File: src/rtl/seg7_scan_driver.sv
// seg7_scan_driver
//   Time-multiplexed driver for a 4-digit common-anode seven-segment display.
//   It scans one digit slot every REFRESH_DIV clocks and latches the four BCD
//   digits and the decimal-point mask once per frame, so a frame never shows
//   a mix of old and new values. It also blanks leading zeros, can blink the
//   whole display, and drives a decimal point for each digit.
//
// Ports
//   clk       system clock
//   rst       synchronous, active-high reset
//   digit1..4 BCD digits, digit1 = thousands (leftmost) .. digit4 = units
//   dp_mask   decimal-point request, bit3 = digit1 position .. bit0 = digit4
//   blink_en  1 = blink the whole display at BLINK_FRAMES frames per half-period
//   an        anode enables, active-low, an[3] = leftmost digit
//   seg       cathodes, active-low, {g,f,e,d,c,b,a}
//   dp        decimal-point cathode, active-low
module seg7_scan_driver #(
  parameter int REFRESH_DIV   = 100000,
  parameter int BLINK_FRAMES  = 125,
  parameter bit BLANK_LEADING = 1'b1
) (
  input  logic       clk,
  input  logic       rst,
  input  logic [3:0] digit1,
  input  logic [3:0] digit2,
  input  logic [3:0] digit3,
  input  logic [3:0] digit4,
  input  logic [3:0] dp_mask,
  input  logic       blink_en,
  output logic [3:0] an,
  output logic [6:0] seg,
  output logic       dp
);

  localparam int CNT_W   = $clog2(REFRESH_DIV);
  localparam int BLINK_W = (BLINK_FRAMES > 1) ? $clog2(BLINK_FRAMES) : 1;
  localparam logic [CNT_W-1:0]   CNT_MAX   = CNT_W'(REFRESH_DIV - 1);
  localparam logic [BLINK_W-1:0] BLINK_MAX = BLINK_W'(BLINK_FRAMES - 1);

  localparam logic [6:0] SEG_OFF = 7'b1111111;
  localparam logic [3:0] AN_OFF  = 4'b1111;

  typedef enum logic [1:0] {
    SLOT_D1 = 2'd0,
    SLOT_D2 = 2'd1,
    SLOT_D3 = 2'd2,
    SLOT_D4 = 2'd3
  } slot_e;

  // Active-low cathode pattern for one BCD code; 10..15 show a dash.
  function automatic logic [6:0] decode(input logic [3:0] code);
    case (code)
      4'd0:    return 7'b1000000;
      4'd1:    return 7'b1111001;
      4'd2:    return 7'b0100100;
      4'd3:    return 7'b0110000;
      4'd4:    return 7'b0011001;
      4'd5:    return 7'b0010010;
      4'd6:    return 7'b0000010;
      4'd7:    return 7'b1111000;
      4'd8:    return 7'b0000000;
      4'd9:    return 7'b0010000;
      default: return 7'b0111111;
    endcase
  endfunction

  // State
  logic [CNT_W-1:0]   cnt_q,         cnt_d;
  slot_e              sel_q,         sel_d;
  logic [3:0][3:0]    snap_q,        snap_d;     // snap_q[0] = digit1
  logic [3:0]         snap_dp_q,     snap_dp_d;  // same bit order as dp_mask
  logic               frame_valid_q, frame_valid_d;
  logic [BLINK_W-1:0] blink_cnt_q,   blink_cnt_d;
  logic               blink_phase_q, blink_phase_d;
  logic [3:0]         an_q,          an_d;
  logic [6:0]         seg_q,         seg_d;
  logic               dp_q,          dp_d;

  // Combinational helpers
  logic       tick;
  logic       frame_start;
  logic [1:0] sel_idx;
  logic [3:0] cur_digit;
  logic       blank_slot;
  logic       dp_on;
  logic       dark;

  always_comb begin
    // NOTE: every signal written here gets a default first, so no path
    // leaves it unassigned and no latch is inferred.
    tick          = (cnt_q == CNT_MAX);
    frame_start   = tick && (sel_q == SLOT_D4);
    sel_idx       = sel_q;

    cnt_d         = tick ? '0 : cnt_q + 1'b1;
    sel_d         = tick ? slot_e'(sel_idx + 2'd1) : sel_q;
    snap_d        = snap_q;
    snap_dp_d     = snap_dp_q;
    frame_valid_d = frame_valid_q;
    blink_cnt_d   = blink_cnt_q;
    blink_phase_d = blink_phase_q;

    if (frame_start) begin
      snap_d        = {digit4, digit3, digit2, digit1};
      snap_dp_d     = dp_mask;
      frame_valid_d = 1'b1;
    end

    // Blink timing only advances while blinking is requested; dropping
    // blink_en parks it in the visible phase.
    if (!blink_en) begin
      blink_cnt_d   = '0;
      blink_phase_d = 1'b0;
    end else if (frame_start) begin
      if (blink_cnt_q == BLINK_MAX) begin
        blink_cnt_d   = '0;
        blink_phase_d = ~blink_phase_q;
      end else begin
        blink_cnt_d   = blink_cnt_q + 1'b1;
      end
    end

    // Output stage works from the pre-edge slot, so pins trail sel by a cycle.
    cur_digit = snap_q[sel_idx];
    // dp_mask bit3 belongs to slot 0, so the slot index is mirrored.
    dp_on     = snap_dp_q[~sel_idx];

    blank_slot = 1'b0;
    if (BLANK_LEADING) begin
      case (sel_q)
        SLOT_D1: blank_slot = (snap_q[0] == 4'd0);
        SLOT_D2: blank_slot = (snap_q[0] == 4'd0) && (snap_q[1] == 4'd0);
        SLOT_D3: blank_slot = (snap_q[0] == 4'd0) && (snap_q[1] == 4'd0) &&
                              (snap_q[2] == 4'd0);
        default: blank_slot = 1'b0;
      endcase
    end

    // Gating the phase with the live blink_en lets the display come back on
    // the very next update after blinking is switched off.
    dark = !frame_valid_q || (blink_en && blink_phase_q);

    an_d  = AN_OFF;
    seg_d = SEG_OFF;
    dp_d  = 1'b1;
    if (!dark) begin
      // A blanked slot still lights its anode when its decimal point is on.
      if (!blank_slot || dp_on) an_d = ~(4'b1000 >> sel_idx);
      if (!blank_slot)          seg_d = decode(cur_digit);
      dp_d = ~dp_on;
    end
  end

  // NOTE: sequential state is updated only with non-blocking assignments so
  // every flop samples the pre-edge value of every other flop.
  always_ff @(posedge clk) begin
    if (rst) begin
      cnt_q         <= CNT_MAX;
      sel_q         <= SLOT_D4;
      snap_q        <= '0;
      snap_dp_q     <= '0;
      frame_valid_q <= 1'b0;
      blink_cnt_q   <= '0;
      blink_phase_q <= 1'b0;
      an_q          <= AN_OFF;
      seg_q         <= SEG_OFF;
      dp_q          <= 1'b1;
    end else begin
      cnt_q         <= cnt_d;
      sel_q         <= sel_d;
      snap_q        <= snap_d;
      snap_dp_q     <= snap_dp_d;
      frame_valid_q <= frame_valid_d;
      blink_cnt_q   <= blink_cnt_d;
      blink_phase_q <= blink_phase_d;
      an_q          <= an_d;
      seg_q         <= seg_d;
      dp_q          <= dp_d;
    end
  end

  assign an  = an_q;
  assign seg = seg_q;
  assign dp  = dp_q;

endmodule
File: config.mk
export PLATFORM = asap7
export DESIGN_NAME = seg7_scan_driver
export DESIGN_NICKNAME = d
export VERILOG_FILES = /design/src/rtl/seg7_scan_driver.sv
export SDC_FILE = /design/constraint.sdc
export NUM_CORES = 1
export LEC_CHECK = 0
export BUFFER_PORTS_ARGS = -buffer_cell BUFx4_ASAP7_75t_R
export CAP_MARGIN = 20
export CORE_ASPECT_RATIO = 1.2
export CORE_MARGIN = 0.75
export CORE_UTILIZATION = 40
export CORNER = TC
export CTS_CLUSTER_DIAMETER = 50
export DETAILED_ROUTE_END_ITERATION = 10
export GPL_TIMING_DRIVEN = 0
export PLACE_DENSITY_LB_ADDON = 0.15
export SYNTH_ARGS = -nofsm -noshare
export SYNTH_HDL_FRONTEND = slang
export SYNTH_SLANG_ARGS = --single-unit
File: constraint.sdc
# times in ps, capacitances in fF
create_clock -name clk -period 366 [get_ports clk]
set_clock_uncertainty 15 [all_clocks]
set_input_delay 18.3 -clock clk [delete_from_list [all_inputs] [get_ports clk]]
set_output_delay 18.3 -clock clk [all_outputs]
set_load 0.5 [all_outputs]
Word level (Yosys, flattened, before mapping)
Memory sizes are Yosys's and may differ from the RTL's. A register that Yosys moved wholly into a read port is not among the register bits.
Cells that the tools add are included.
{ "word_totals": {"word_cells": 56, "mem_count": 1, "romBits": 112, "register_bits": 53} }
{ "mem_list": {"columns": ["name", "depth", "word_bits", "read_ports", "rd_clocked_by_memory_dff", "wr", "line_no", "text"], "rows": [
  ["(no name shown)", 16, 7, 1, 1, 0, "52", "case (code)"]
]} }
{ "classes": {"n_eq_ne": 5, "n_addsub": 3, "bitwise": 6, "order_cmp": 2, "reduce_logical": 18, "shifts": 1, "n_mux": 7} }
{ "op_table": {"columns": ["operator", "count"], "rows": [
  ["adder 17 x 1 -> 17 bit (second input constant)", 1],
  ["== test 17 bit (second input constant)", 1],
  ["two-way mux 17 bit", 1],
  ["zero test 4 bit", 3],
  ["binary-select mux 4 bit (select 2 bit)", 1],
  ["adder 7 x 1 -> 7 bit (second input constant)", 1],
  ["== test 7 bit (second input constant)", 1],
  ["two-way mux 7 bit", 1],
  ["< comparator 2 x 3 -> 1 bit (second input constant)", 2],
  ["OR reduction 2 bit", 3],
  ["OR reduction 3 bit", 2],
  ["== test 2 bit (second input constant)", 2],
  ["logical AND 1 bit", 4],
  ["two-way mux 4 bit", 1],
  ["inverter 1 bit", 4],
  ["inverter 4 bit", 1],
  ["right shift 4 x 2 -> 4 bit (first input constant)", 1],
  ["case mux 1 bit (3 select lines)", 1],
  ["adder 2 x 1 -> 2 bit (second input constant)", 1],
  ["binary-select mux 1 bit (select 2 bit)", 1],
  ["== test 2 x 1 -> 1 bit (second input constant)", 1],
  ["zero test 1 bit", 2],
  ["zero test 2 bit", 1],
  ["logical OR 1 bit", 2],
  ["other kinds (3)", 3]
]} }

Longest topological paths before layout
Gate-level depths: netlist of the first run.
{ "logic_depth": {"ltp_word": 8, "depth_mapped": 7} }

Worst setup path before layout of the first run
Ideal clock, no wire load.
{ "synth_path": {"path_kind": "flip-flop to flip-flop", "startpoint": "reg cnt_q[5]", "endpoint": "reg snap_q[7] in the netlist's numbering", "n_path_buf": 2, "path_slack_ps": 49.6, "stages_incl_launch_ff": 8, "setup_ps": 20.1, "synth_period_minus_slack_ps": 316.4, "t_required_ps": 330.9, "t_arrival_ps": 281.3, "path_cell_list": "DFFHQNx1 > INVx1 > OR5x1 > OR4x1 > BUFx2 > BUFx2 > NAND2x1 > OA211x2"} }
{ "synth_via": {"elab_chain_len": 2} }
{ "synth_rtl": {"columns": ["element", "line_no", "text"], "rows": [
  ["start: declaration", "68", "logic [CNT_W-1:0] cnt_q, cnt_d;"],
  ["start signal: assignment", "169", "cnt_q <= cnt_d;"],
  ["== test 17 bit", "91", "tick = (cnt_q == CNT_MAX);"],
  ["logical AND 1 bit", "92", "frame_start = tick && (sel_q == SLOT_D4);"],
  ["end signal: assignment", "171", "snap_q <= snap_d;"],
  ["end: declaration", "70", "logic [3:0][3:0] snap_q, snap_d;"]
]} }
No other way between the ends.
A chain may end at the register's enable or synchronous reset.

Worst setup path after layout of the first run
{ "layout_path": {"startpoint": "reg cnt_q[5]", "endpoint": "reg snap_dp_q[0]"} }
{ "layout_via": {"elab_chain_len": 2} }
{ "layout_rtl": {"columns": ["element", "line_no", "text"], "rows": [
  ["== test 17 bit", "91", null],
  ["logical AND 1 bit", "92", null],
  ["end signal: assignment", "172", "snap_dp_q <= snap_dp_d;"],
  ["end: declaration", "71", "logic [3:0] snap_dp_q, snap_dp_d;"]
]} }
No other way between the ends.

==> results.sh, run 1 <==
export IMPL_final_area_um2=52.8
export IMPL_synth_fa_ha_area_share_pct=0
export IMPL_yosysWarnings=1
export IMPL_overflow=0
export IMPL_slowest_delay_ps=69
export IMPL_grt_pass1_wl_mm=1.21
export IMPL_tightestPinTransition_ps=61.6
export IMPL_dieArea_um2=136
export IMPL_syn_cell_area_um2=41.2
export IMPL_cp_common_cell="BUFx2"
export IMPL_max_cap_viol_count=0
export IMPL_post_route_min_period_ps=334
export IMPL_worst_setup_path_type="flip-flop to flip-flop"
export IMPL_ctsResizeCount=0
export IMPL_first_pass_iters=3
export IMPL_path_max_fanout=10
export IMPL_synth_net_count=329
export IMPL_synth_area_per_cell_um2=0.135
export IMPL_wl_m4_um=32
export IMPL_io_pins=35
export IMPL_synth_area_leaders="DFFHQNx1 42%, NAND2x1 9.1%, OA211x2 9.1%"
export IMPL_antenna_cells=0
export IMPL_grtUsageTotal_pct=6.83
export IMPL_synthSimpleGateAreaFrac_pct=26.3
export IMPL_rsz0062_at_grt="no"
export IMPL_outcome="finished, final reports clean"
export IMPL_endpoint_kind="flip-flop"
export IMPL_worstHoldPathCells=4
export IMPL_dr_wl_m3_um=383
export IMPL_ctsHoldBuffers=43
export IMPL_synth_top_area_share_pct=42.5
export IMPL_cts_setup_buffers=0
export IMPL_dp_hpwl_um=532
export IMPL_cts_max_level=3
export IMPL_fin_setup_tns_ps=0
export IMPL_synth_cell_types=26
export IMPL_place_congestion=0.563
export IMPL_portBuffers=34
export IMPL_synth_ff_type="DFFHQNx1"
export IMPL_yosysSeqAreaShare_pct=42.5
export IMPL_yosys_cell_count_top_type="DFFHQNx1"
export IMPL_whs_ps=4.54
export IMPL_numCtsBuffers=9
export IMPL_synth_comb_area_leader="simple AND/OR/NAND/NOR gates"
export IMPL_path_clk_slew_ps=21
export IMPL_fmax_ghz=3.00
export IMPL_die_h_um=12.6
export IMPL_m2_length_um=274
export IMPL_path_buf_inv=3
export IMPL_cp_depth=7
export IMPL_arrival_ps=368
export IMPL_netlist_instances=306
export IMPL_critPathLaunchType="flip-flop"
export IMPL_period_share_pct=91.1
export IMPL_antenna_left=0
export IMPL_drive_gt1_share_pct=43.9
export IMPL_clock_sinks=60
export IMPL_via_per_inst=6.13
export IMPL_vias=2935
export IMPL_wire_per_inst_um=1.49
export IMPL_path_cells="INVx1 > OR5x1 > OR4x1 > BUFx2 > BUFx2 > NAND2x1 > OA211x2"
export IMPL_reg2reg_depth=7
export IMPL_finalWirelength_um=713
export IMPL_grt_pass1_vias=2911
export IMPL_irDropWorstVdd_mv=5.15
export IMPL_critPathRequiredTime_ps=400
export IMPL_setup_violations=0
export IMPL_hold_class="input port to flip-flop"
export IMPL_cts_tree="built"
export IMPL_grt_max_degree=12
export IMPL_slew_headroom_pct=80.8
export IMPL_drt_iter0_drc=62
export IMPL_cp_slowest_cell="DFFHQNx1"
export IMPL_synth_ff_latch_count=60
export IMPL_fin_util_pct=53.0
export IMPL_placed_cell_area_um2=47.0
export IMPL_root_buffer="BUFx4"
export IMPL_synth_xor_area_share_pct=3.50
export IMPL_finalHoldViolCount=0
export IMPL_area_growth_pct=28.2
export IMPL_async_flop_share_pct=0
export IMPL_dieWidth_um=10.8
export IMPL_yosys_top_cells_count="60 x DFFHQNx1, 43 x NAND2x1, 32 x OA211x2"
export IMPL_clock_path_buffers=2
export IMPL_coreArea_um2=99.7
export IMPL_crit_family="simple AND/OR/NAND/NOR gates"
export IMPL_insertion_delay_ps=62
export IMPL_placed_cells=420
export IMPL_synth_top_cell_by_area="DFFHQNx1"
export IMPL_start_util_pct=41.3
export IMPL_final_cells=479
export IMPL_fillers=552
export IMPL_fp_row_count=40
export IMPL_p_leak_uw=0.0493
export IMPL_nets=417
export IMPL_powerDensity_nw_per_um2=15600
export IMPL_drc=0
export IMPL_drv_slew=0
export IMPL_synth_compound_area_share_pct=21.7
## sequential cells by signal (all words and copies together), names as in the netlist
name and flops:
cnt_q 17, blink_cnt_q 7, blink_phase_q 1, sel_idx 2, snap_q 16, dp 1, an 4, seg 7
frame_valid_q 1, snap_dp_q 4
## cell type report
| cell class | instances | area [um2] | area share, % |
|---|---|---|---|
| plain buffers | 15 | 1.17 | 2.21 |
| clock buffers | 14 | 2.55 | 4.83 |
| clock inverters | 2 | 0.146 | 0.276 |
| inverters | 30 | 1.31 | 2.48 |
| multi-input cells | 201 | 21.2 | 40.2 |
| flip-flops and latches | 60 | 17.5 | 33.1 |
| well taps | 80 | 2.33 | 4.42 |
| repair buffers | 77 | 6.60 | 12.5 |
## layer usage
layer / GRT usage (%) / part of all wire (%) / vias to the layer above
M1: - / - / 1247
M2: 14.0 / 38 / 1570
M3: 14.9 / 54 / 86
M4: 2.08 / 4.5 / 32
M5: 2.11 / 3.1 / 0
M6: 0 / 0 / 0
M7: 0 / 0 / -
## worst reg2reg max path, stage delays in order, from the launching register on
cell and delay (ps):
DFFHQNx1 69, INVx1 23, OR5x1 54, OR4x1 40, BUFx2 29, BUFx2 43
NAND2x1 20, OA211x2 28
## where the power goes
part	switching (uW)	internal, uW
clock network	76.6	144
logic	151	159
registers	33.7	261
## worst paths after layout
path	start	endpoint	slack, ps
setup / recovery	cnt_q[5]	snap_dp_q[0]	32
hold / removal	blink_en	blink_cnt_q[1]	5
setup reg to reg	cnt_q[5]	snap_dp_q[0]	32
hold reg to reg	frame_valid_q	frame_valid_q	40
## placed cells by master, fill, tap and decap left out
cell type  instances
AND2x2            11
BUFx6f             1
OA211x2           32
AO211x2            3
OA222x2            1
OAI21x1           15
BUFx4             43
AO221x1            2
INVx1             30
XNOR2x2            6
BUFx24             3
AND5x1             1
AND4x1             2
OR4x1              8
OR2x2             11
NOR2x1             8
OR3x1             12
AOI21x1            2
OR5x1              9
BUFx4f             1
BUFx2             57
NAND3x1            2
OAI22x1            1
XOR2x2             3
AND3x1            10
NAND2x1           43
DFFHQNx1          60
AOI211x1           3
BUFx10             1
INVx3              2
AO21x1            16
## through the flow
step | total power (uW) | setup WS, ps
after detailed placement | 606 | 34.1
final | 825 | 32.5
after CTS | 828 | 32.9
after global placement | 605 | 32.6
after floorplan | 562 | 49.6
after global routing | 855 | 19.1
## kinds of logic (layout without fill, tap and decap cells)
kind of cell              Yosys count  in the layout
and+or+nand+nor                   117            117
buffers and inverters              45            138
xor gates and xnor gates            9              9
DFF                                60             60
AOI/OAI and AO/OA                  75             75
Power figures use the tool's default switching activity.
==> run 2: changes to the inputs <==
- clock period: 366 -> 335 ps (I/O delays scaled with it)
==> results.sh, run 2 (synthesis gave the netlist of run 1 again) <==
export IMPL_slew_headroom_pct=80.8
export IMPL_rrSetupSlack_ps=13
export IMPL_endpoint_kind="flip-flop"
export IMPL_grt_pass1_vias=2911
export IMPL_antenna_cells=0
export IMPL_place_congestion=0.563
export IMPL_hold_class="input port to flip-flop"
export IMPL_r2r_end="snap_q[9]"
export IMPL_cp_slowest_cell="DFFHQNx1"
export IMPL_io_pins=35
export IMPL_portBuffers=34
export IMPL_setup_violations=0
export IMPL_dp_hpwl_um=532
export IMPL_tightestPinTransition_ps=61.6
export IMPL_largest_reg_flops=17
export IMPL_largestRegisters="cnt_q x17, snap_q x16"
export IMPL_drv_slew=0
export IMPL_worst_setup_path_type="flip-flop to flip-flop"
export IMPL_final_cell_mix="60 x DFFHQNx1, 55 x BUFx2, 43 x NAND2x1, 43 x BUFx4, 32 x OA211x2"
export IMPL_grt_pass1_wl_mm=1.21
export IMPL_numCtsBuffers=9
export IMPL_coreArea_um2=99.7
export IMPL_final_area_um2=53.0
export IMPL_grt_max_degree=12
export IMPL_slowest_delay_ps=67
export IMPL_path_cells="INVx1 > OR5x1 > OR4x1 > BUFx2 > BUFx3 > NAND2x1 > OA211x2"
export IMPL_path_clk_slew_ps=22
export IMPL_grtUsageTotal_pct=6.83
export IMPL_dieWidth_um=10.8
export IMPL_layout_commonest_cell="DFFHQNx1"
export IMPL_vias=2963
export IMPL_clock_sinks=60
export IMPL_outcome="finished, final reports clean"
export IMPL_fp_row_count=40
export IMPL_insertion_delay_ps=62
export IMPL_drc=0
export IMPL_m3_usage_pct=14.9
export IMPL_arrival_ps=356
export IMPL_die_h_um=12.6
export IMPL_fin_ws_ps=13.1
export IMPL_largest_register="cnt_q"
export IMPL_clock_path_buffers=2
export IMPL_overflow=0
export IMPL_start_util_pct=41.3
export IMPL_finalHoldViolCount=0
export IMPL_critPathRequiredTime_ps=369
export IMPL_cts_tree="built"
export IMPL_worstSetupStartpoint="cnt_q[5]"
export IMPL_fin_setup_tns_ps=0
export IMPL_reg2reg_depth=7
export IMPL_period_share_pct=96.1
export IMPL_placed_cell_area_um2=47.0
export IMPL_grt_util_m4_pct=2.08
export IMPL_finalWirelength_um=713
export IMPL_dieArea_um2=136
export IMPL_via_per_inst=6.16
export IMPL_fillers=552
export IMPL_max_cap_viol_count=0
export IMPL_antenna_left=0
export IMPL_place_ws_ps=3.10
export IMPL_r2r_start="cnt_q[5]"
export IMPL_cts_max_level=3
export IMPL_powerDensity_nw_per_um2=17000
export IMPL_wire_per_inst_um=1.48
export IMPL_irDropWorstVdd_mv=5.63
export IMPL_p_leak_uw=0.0498
export IMPL_grt_use_m2_pct=14.0
export IMPL_nets=419
export IMPL_rsz0062_at_grt="no"
export IMPL_path_max_fanout=10
export IMPL_root_buffer="BUFx4"
export IMPL_fmax_ghz=3.11
export IMPL_critPathCapture="snap_q[9]"
export IMPL_drive_gt1_share_pct=44.1
export IMPL_post_route_min_period_ps=322
export IMPL_critPathLaunchType="flip-flop"
export IMPL_area_growth_pct=28.7
export IMPL_first_pass_iters=3
export IMPL_drt_iter0_drc=86
export IMPL_grt_busiest_layer="M3"
==> run 2: cell count changes in the layout (fill, tap and decap cells not counted), sizes merged <==
cell,delta
BUF,+2
==> run 2: final cells by class <==
type	instances	area [um2]	share of cell area, %
Clock inverter	2	0.146	0.275
Multi-Input combinational cell	201	21.2	40.0
Inverter	30	1.31	2.47
Sequential cell	60	17.5	33.0
Clock buffer	14	2.55	4.81
Timing Repair Buffer	79	6.78	12.8
Tap cell	80	2.33	4.40
Buffer	15	1.20	2.25
==> run 2: worst min-delay path by stage <==
stage,start,endpoint,slack [ps],cells after the start
CTS,blink_en,blink_cnt_q[1],2,4
global placement,frame_valid_q,frame_valid_q,40,1
detailed placement,frame_valid_q,frame_valid_q,41,1
floorplan,rst,cnt_q[9],16,1
global route,blink_en,blink_cnt_q[1],0.6,4
finish,blink_en,blink_cnt_q[1],3,4
==> run 2: stage by stage <==
stage	power, uW	std cells	hold WS (ps)	utilization [%]
floorplan	614	306	15.7	-
global placement	661	420	40.4	47.1
detailed placement	662	420	40.5	47.1
CTS	904	479	2.16	53.0
global route	936	481	0.615	53.2
finish	904	481	2.70	53.2
==> run 2: routing by layer <==
metal  routed length (um)  share of wire (%)  up-vias
M1                      -                  -     1251
M3                    383                 54       98
M2                    270                 38     1582
M6                      0                  0        0
M7                      0                  0        -
M5                     22                3.1        0
M4                     37                5.2       32
==> run 2: critical path, delay by kind of cell, from the launching register on <==
family                 cells  cell delay [ps]
AO/OA/AOI/OAI              1               28
flip-flops                 1               67
AND/OR/NAND/NOR            3              109
buffers and inverters      3               87
==> run 2: power by group <==
part           switching [uW]  leakage, uW  internal, uW  total [uW]
clock                    84.0      0.00382           157         241
sequential               36.6       0.0132           285         322
combinational             166       0.0328           175         341
==> run 2: what timing repair did <==
action	4_1_cts	5_1_grt
gates resized for setup	0	2
setup buffers	0	2
endpoints found under the hold margin	25	0
endpoints found under the setup margin	0	17
hold buffers	43	0
==> run 3: changes to the inputs <==
--- a/config.mk
+++ b/config.mk
@@ -17,2 +17,3 @@
 export PLACE_DENSITY_LB_ADDON = 0.15
+export RECOVER_POWER = 50
 export SYNTH_ARGS = -nofsm -noshare
==> constraint.sdc (replaced) <==
# times in ps, capacitances in fF
create_clock -name clk -period 335 [get_ports clk]
set_clock_uncertainty 15 [all_clocks]
set_input_delay 0 -clock clk [delete_from_list [all_inputs] [get_ports clk]]
set_output_delay 0 -clock clk [all_outputs]
set_load 0.5 [all_outputs]
==> results.sh, run 3 (synthesis gave the netlist of run 1 again) <==
export IMPL_outcome="finished, final reports clean"
export IMPL_hold_class="input port to flip-flop"
export IMPL_slowest_delay_ps=67
export IMPL_tightestPinTransition_ps=61.7
export IMPL_switching_share_pct=31.7
export IMPL_via_per_inst=6.07
export IMPL_critPathLaunchType="flip-flop"
export IMPL_fp_row_count=40
export IMPL_path_max_fanout=10
export IMPL_final_cell_mix="77 x BUFx2, 60 x DFFHQNx1, 43 x NAND2x1, 43 x BUFx4, 32 x OA211x2"
export IMPL_finalWirelength_um=745
export IMPL_largestRegisters="cnt_q x17, snap_q x16"
export IMPL_start_util_pct=41.3
export IMPL_fillers=548
export IMPL_m2_length_um=281
export IMPL_grt_pass1_wl_mm=1.25
export IMPL_cts_max_level=3
export IMPL_fin_ws_ps=13.5
export IMPL_layout_commonest_cell="BUFx2"
export IMPL_irDropWorstVdd_mv=5.66
export IMPL_grt_pass1_vias=3018
export IMPL_antenna_cells=0
export IMPL_area_growth_pct=32.6
export IMPL_insertion_delay_ps=62
export IMPL_drive_gt1_share_pct=47.0
export IMPL_setup_violations=0
export IMPL_path_cells="INVx1 > OR5x1 > OR4x1 > BUFx2 > BUFx3 > NAND2x1 > OA211x2"
export IMPL_power_frac_comb_pct=38.1
export IMPL_nets=441
export IMPL_slew_headroom_pct=80.7
export IMPL_die_h_um=12.6
export IMPL_largest_reg_flops=17
export IMPL_wl_m4_um=35
export IMPL_dieWidth_um=10.8
export IMPL_wire_per_inst_um=1.48
export IMPL_grt_max_degree=12
export IMPL_grtUsageTotal_pct=7.12
export IMPL_cp_slowest_cell="DFFHQNx1"
export IMPL_overflow=0
export IMPL_worst_setup_path_type="flip-flop to flip-flop"
export IMPL_critPathRequiredTime_ps=369
export IMPL_arrival_ps=356
export IMPL_finalHoldViolCount=0
export IMPL_io_pins=35
export IMPL_fmax_ghz=3.11
export IMPL_root_buffer="BUFx4"
export IMPL_dr_wl_m3_um=401
export IMPL_fin_setup_tns_ps=0
export IMPL_clock_path_buffers=2
export IMPL_place_ws_ps=3.10
export IMPL_rsz0062_at_grt="no"
export IMPL_p_leak_uw=0.0513
export IMPL_place_congestion=0.563
export IMPL_portBuffers=34
export IMPL_period_share_pct=96.0
export IMPL_post_route_min_period_ps=321
export IMPL_endpoint_kind="flip-flop"
export IMPL_p_int_uw=621
export IMPL_power_frac_clock_pct=26.5
export IMPL_numCtsBuffers=9
export IMPL_powerDensity_nw_per_um2=16700
export IMPL_drv_slew=0
export IMPL_p_seq_share_pct=35.4
export IMPL_dp_hpwl_um=532
export IMPL_drc=0
export IMPL_path_clk_slew_ps=21
export IMPL_coreArea_um2=99.7
export IMPL_first_pass_iters=2
export IMPL_p_switching_uw=288
export IMPL_antenna_left=0
export IMPL_largest_register="cnt_q"
export IMPL_max_cap_viol_count=0
export IMPL_vias=3052
export IMPL_cts_tree="built"
export IMPL_dieArea_um2=136
export IMPL_clock_sinks=60
export IMPL_drt_iter0_drc=78
-- run 3: changes by cell type in the layout (fill, tap and decap cells not counted), sizes merged --
cell / previous run / this run
BUF: 108 / 130
-- run 3: worst max-delay path, delay by kind of cell (launching register included) --
family | cells | cell delay [ps]
AND/OR/NAND/NOR | 3 | 109
buffers and inverters | 3 | 87
flip-flops | 1 | 67
AO/OA/AOI/OAI | 1 | 28
-- run 3: power by group through the flow --
stage	Sequential [uW]	Clock (uW)	Combinational [uW]
global route	325	251	366
detailed placement	332	0	330
floorplan	326	0	288
finish	322	241	346
CTS	322	243	344
global placement	332	0	329
-- run 3: layout make-up --
class / instances / area (um2) / area share (%)
Clock buffer: 14 / 2.55 / 4.67
Sequential cell: 60 / 17.5 / 32.0
Multi-Input combinational cell: 201 / 21.2 / 38.8
Tap cell: 80 / 2.33 / 4.27
Timing Repair Buffer: 101 / 8.38 / 15.3
Inverter: 30 / 1.31 / 2.40
Clock inverter: 2 / 0.146 / 0.267
Buffer: 15 / 1.20 / 2.19
-- run 3: path summary, 6_finish.rpt --
check / cells past startpoint / start / slack [ps] / to
worst max-delay path: 7 / cnt_q[5] / 14 / snap_q[9]
worst min-delay path: 4 / rst / 4 / snap_q[15]
worst min register to register: 1 / frame_valid_q / 40 / frame_valid_q
worst max register to register: 7 / cnt_q[5] / 14 / snap_q[9]
-- run 3: repair_timing --
action                     CTS  global route
setup endpoints to repair    0            17
setup buffers                0             2
hold buffers                65             0
hold endpoints to repair    47             0
gates resized for setup      0             2
-- run 3: routing by layer --
metal | track usage [%] | vias up | share of wire (%)
M2 | 14.2 | 1624 | 38
M6 | 0 | 0 | 0
M3 | 15.7 | 98 | 54
M1 | - | 1295 | -
M7 | 0 | - | 0
M4 | 2.11 | 35 | 4.7
M5 | 2.42 | 0 | 3.6
-- run 3: stage by stage --
stage / power (uW) / cell area [um2] / utilization [%] / hold slack [ps] / instances
after CTS: 909 / 54.4 / 54.6 / 2.40 / 501
after global placement: 661 / 47.0 / 47.1 / 25.2 / 420
final: 910 / 54.6 / 54.8 / 3.52 / 503
after global routing: 942 / 54.6 / 54.8 / 2.17 / 503
after floorplan: 614 / 41.2 / - / -1.03 / 306
after detailed placement: 662 / 47.0 / 47.1 / 25.5 / 420
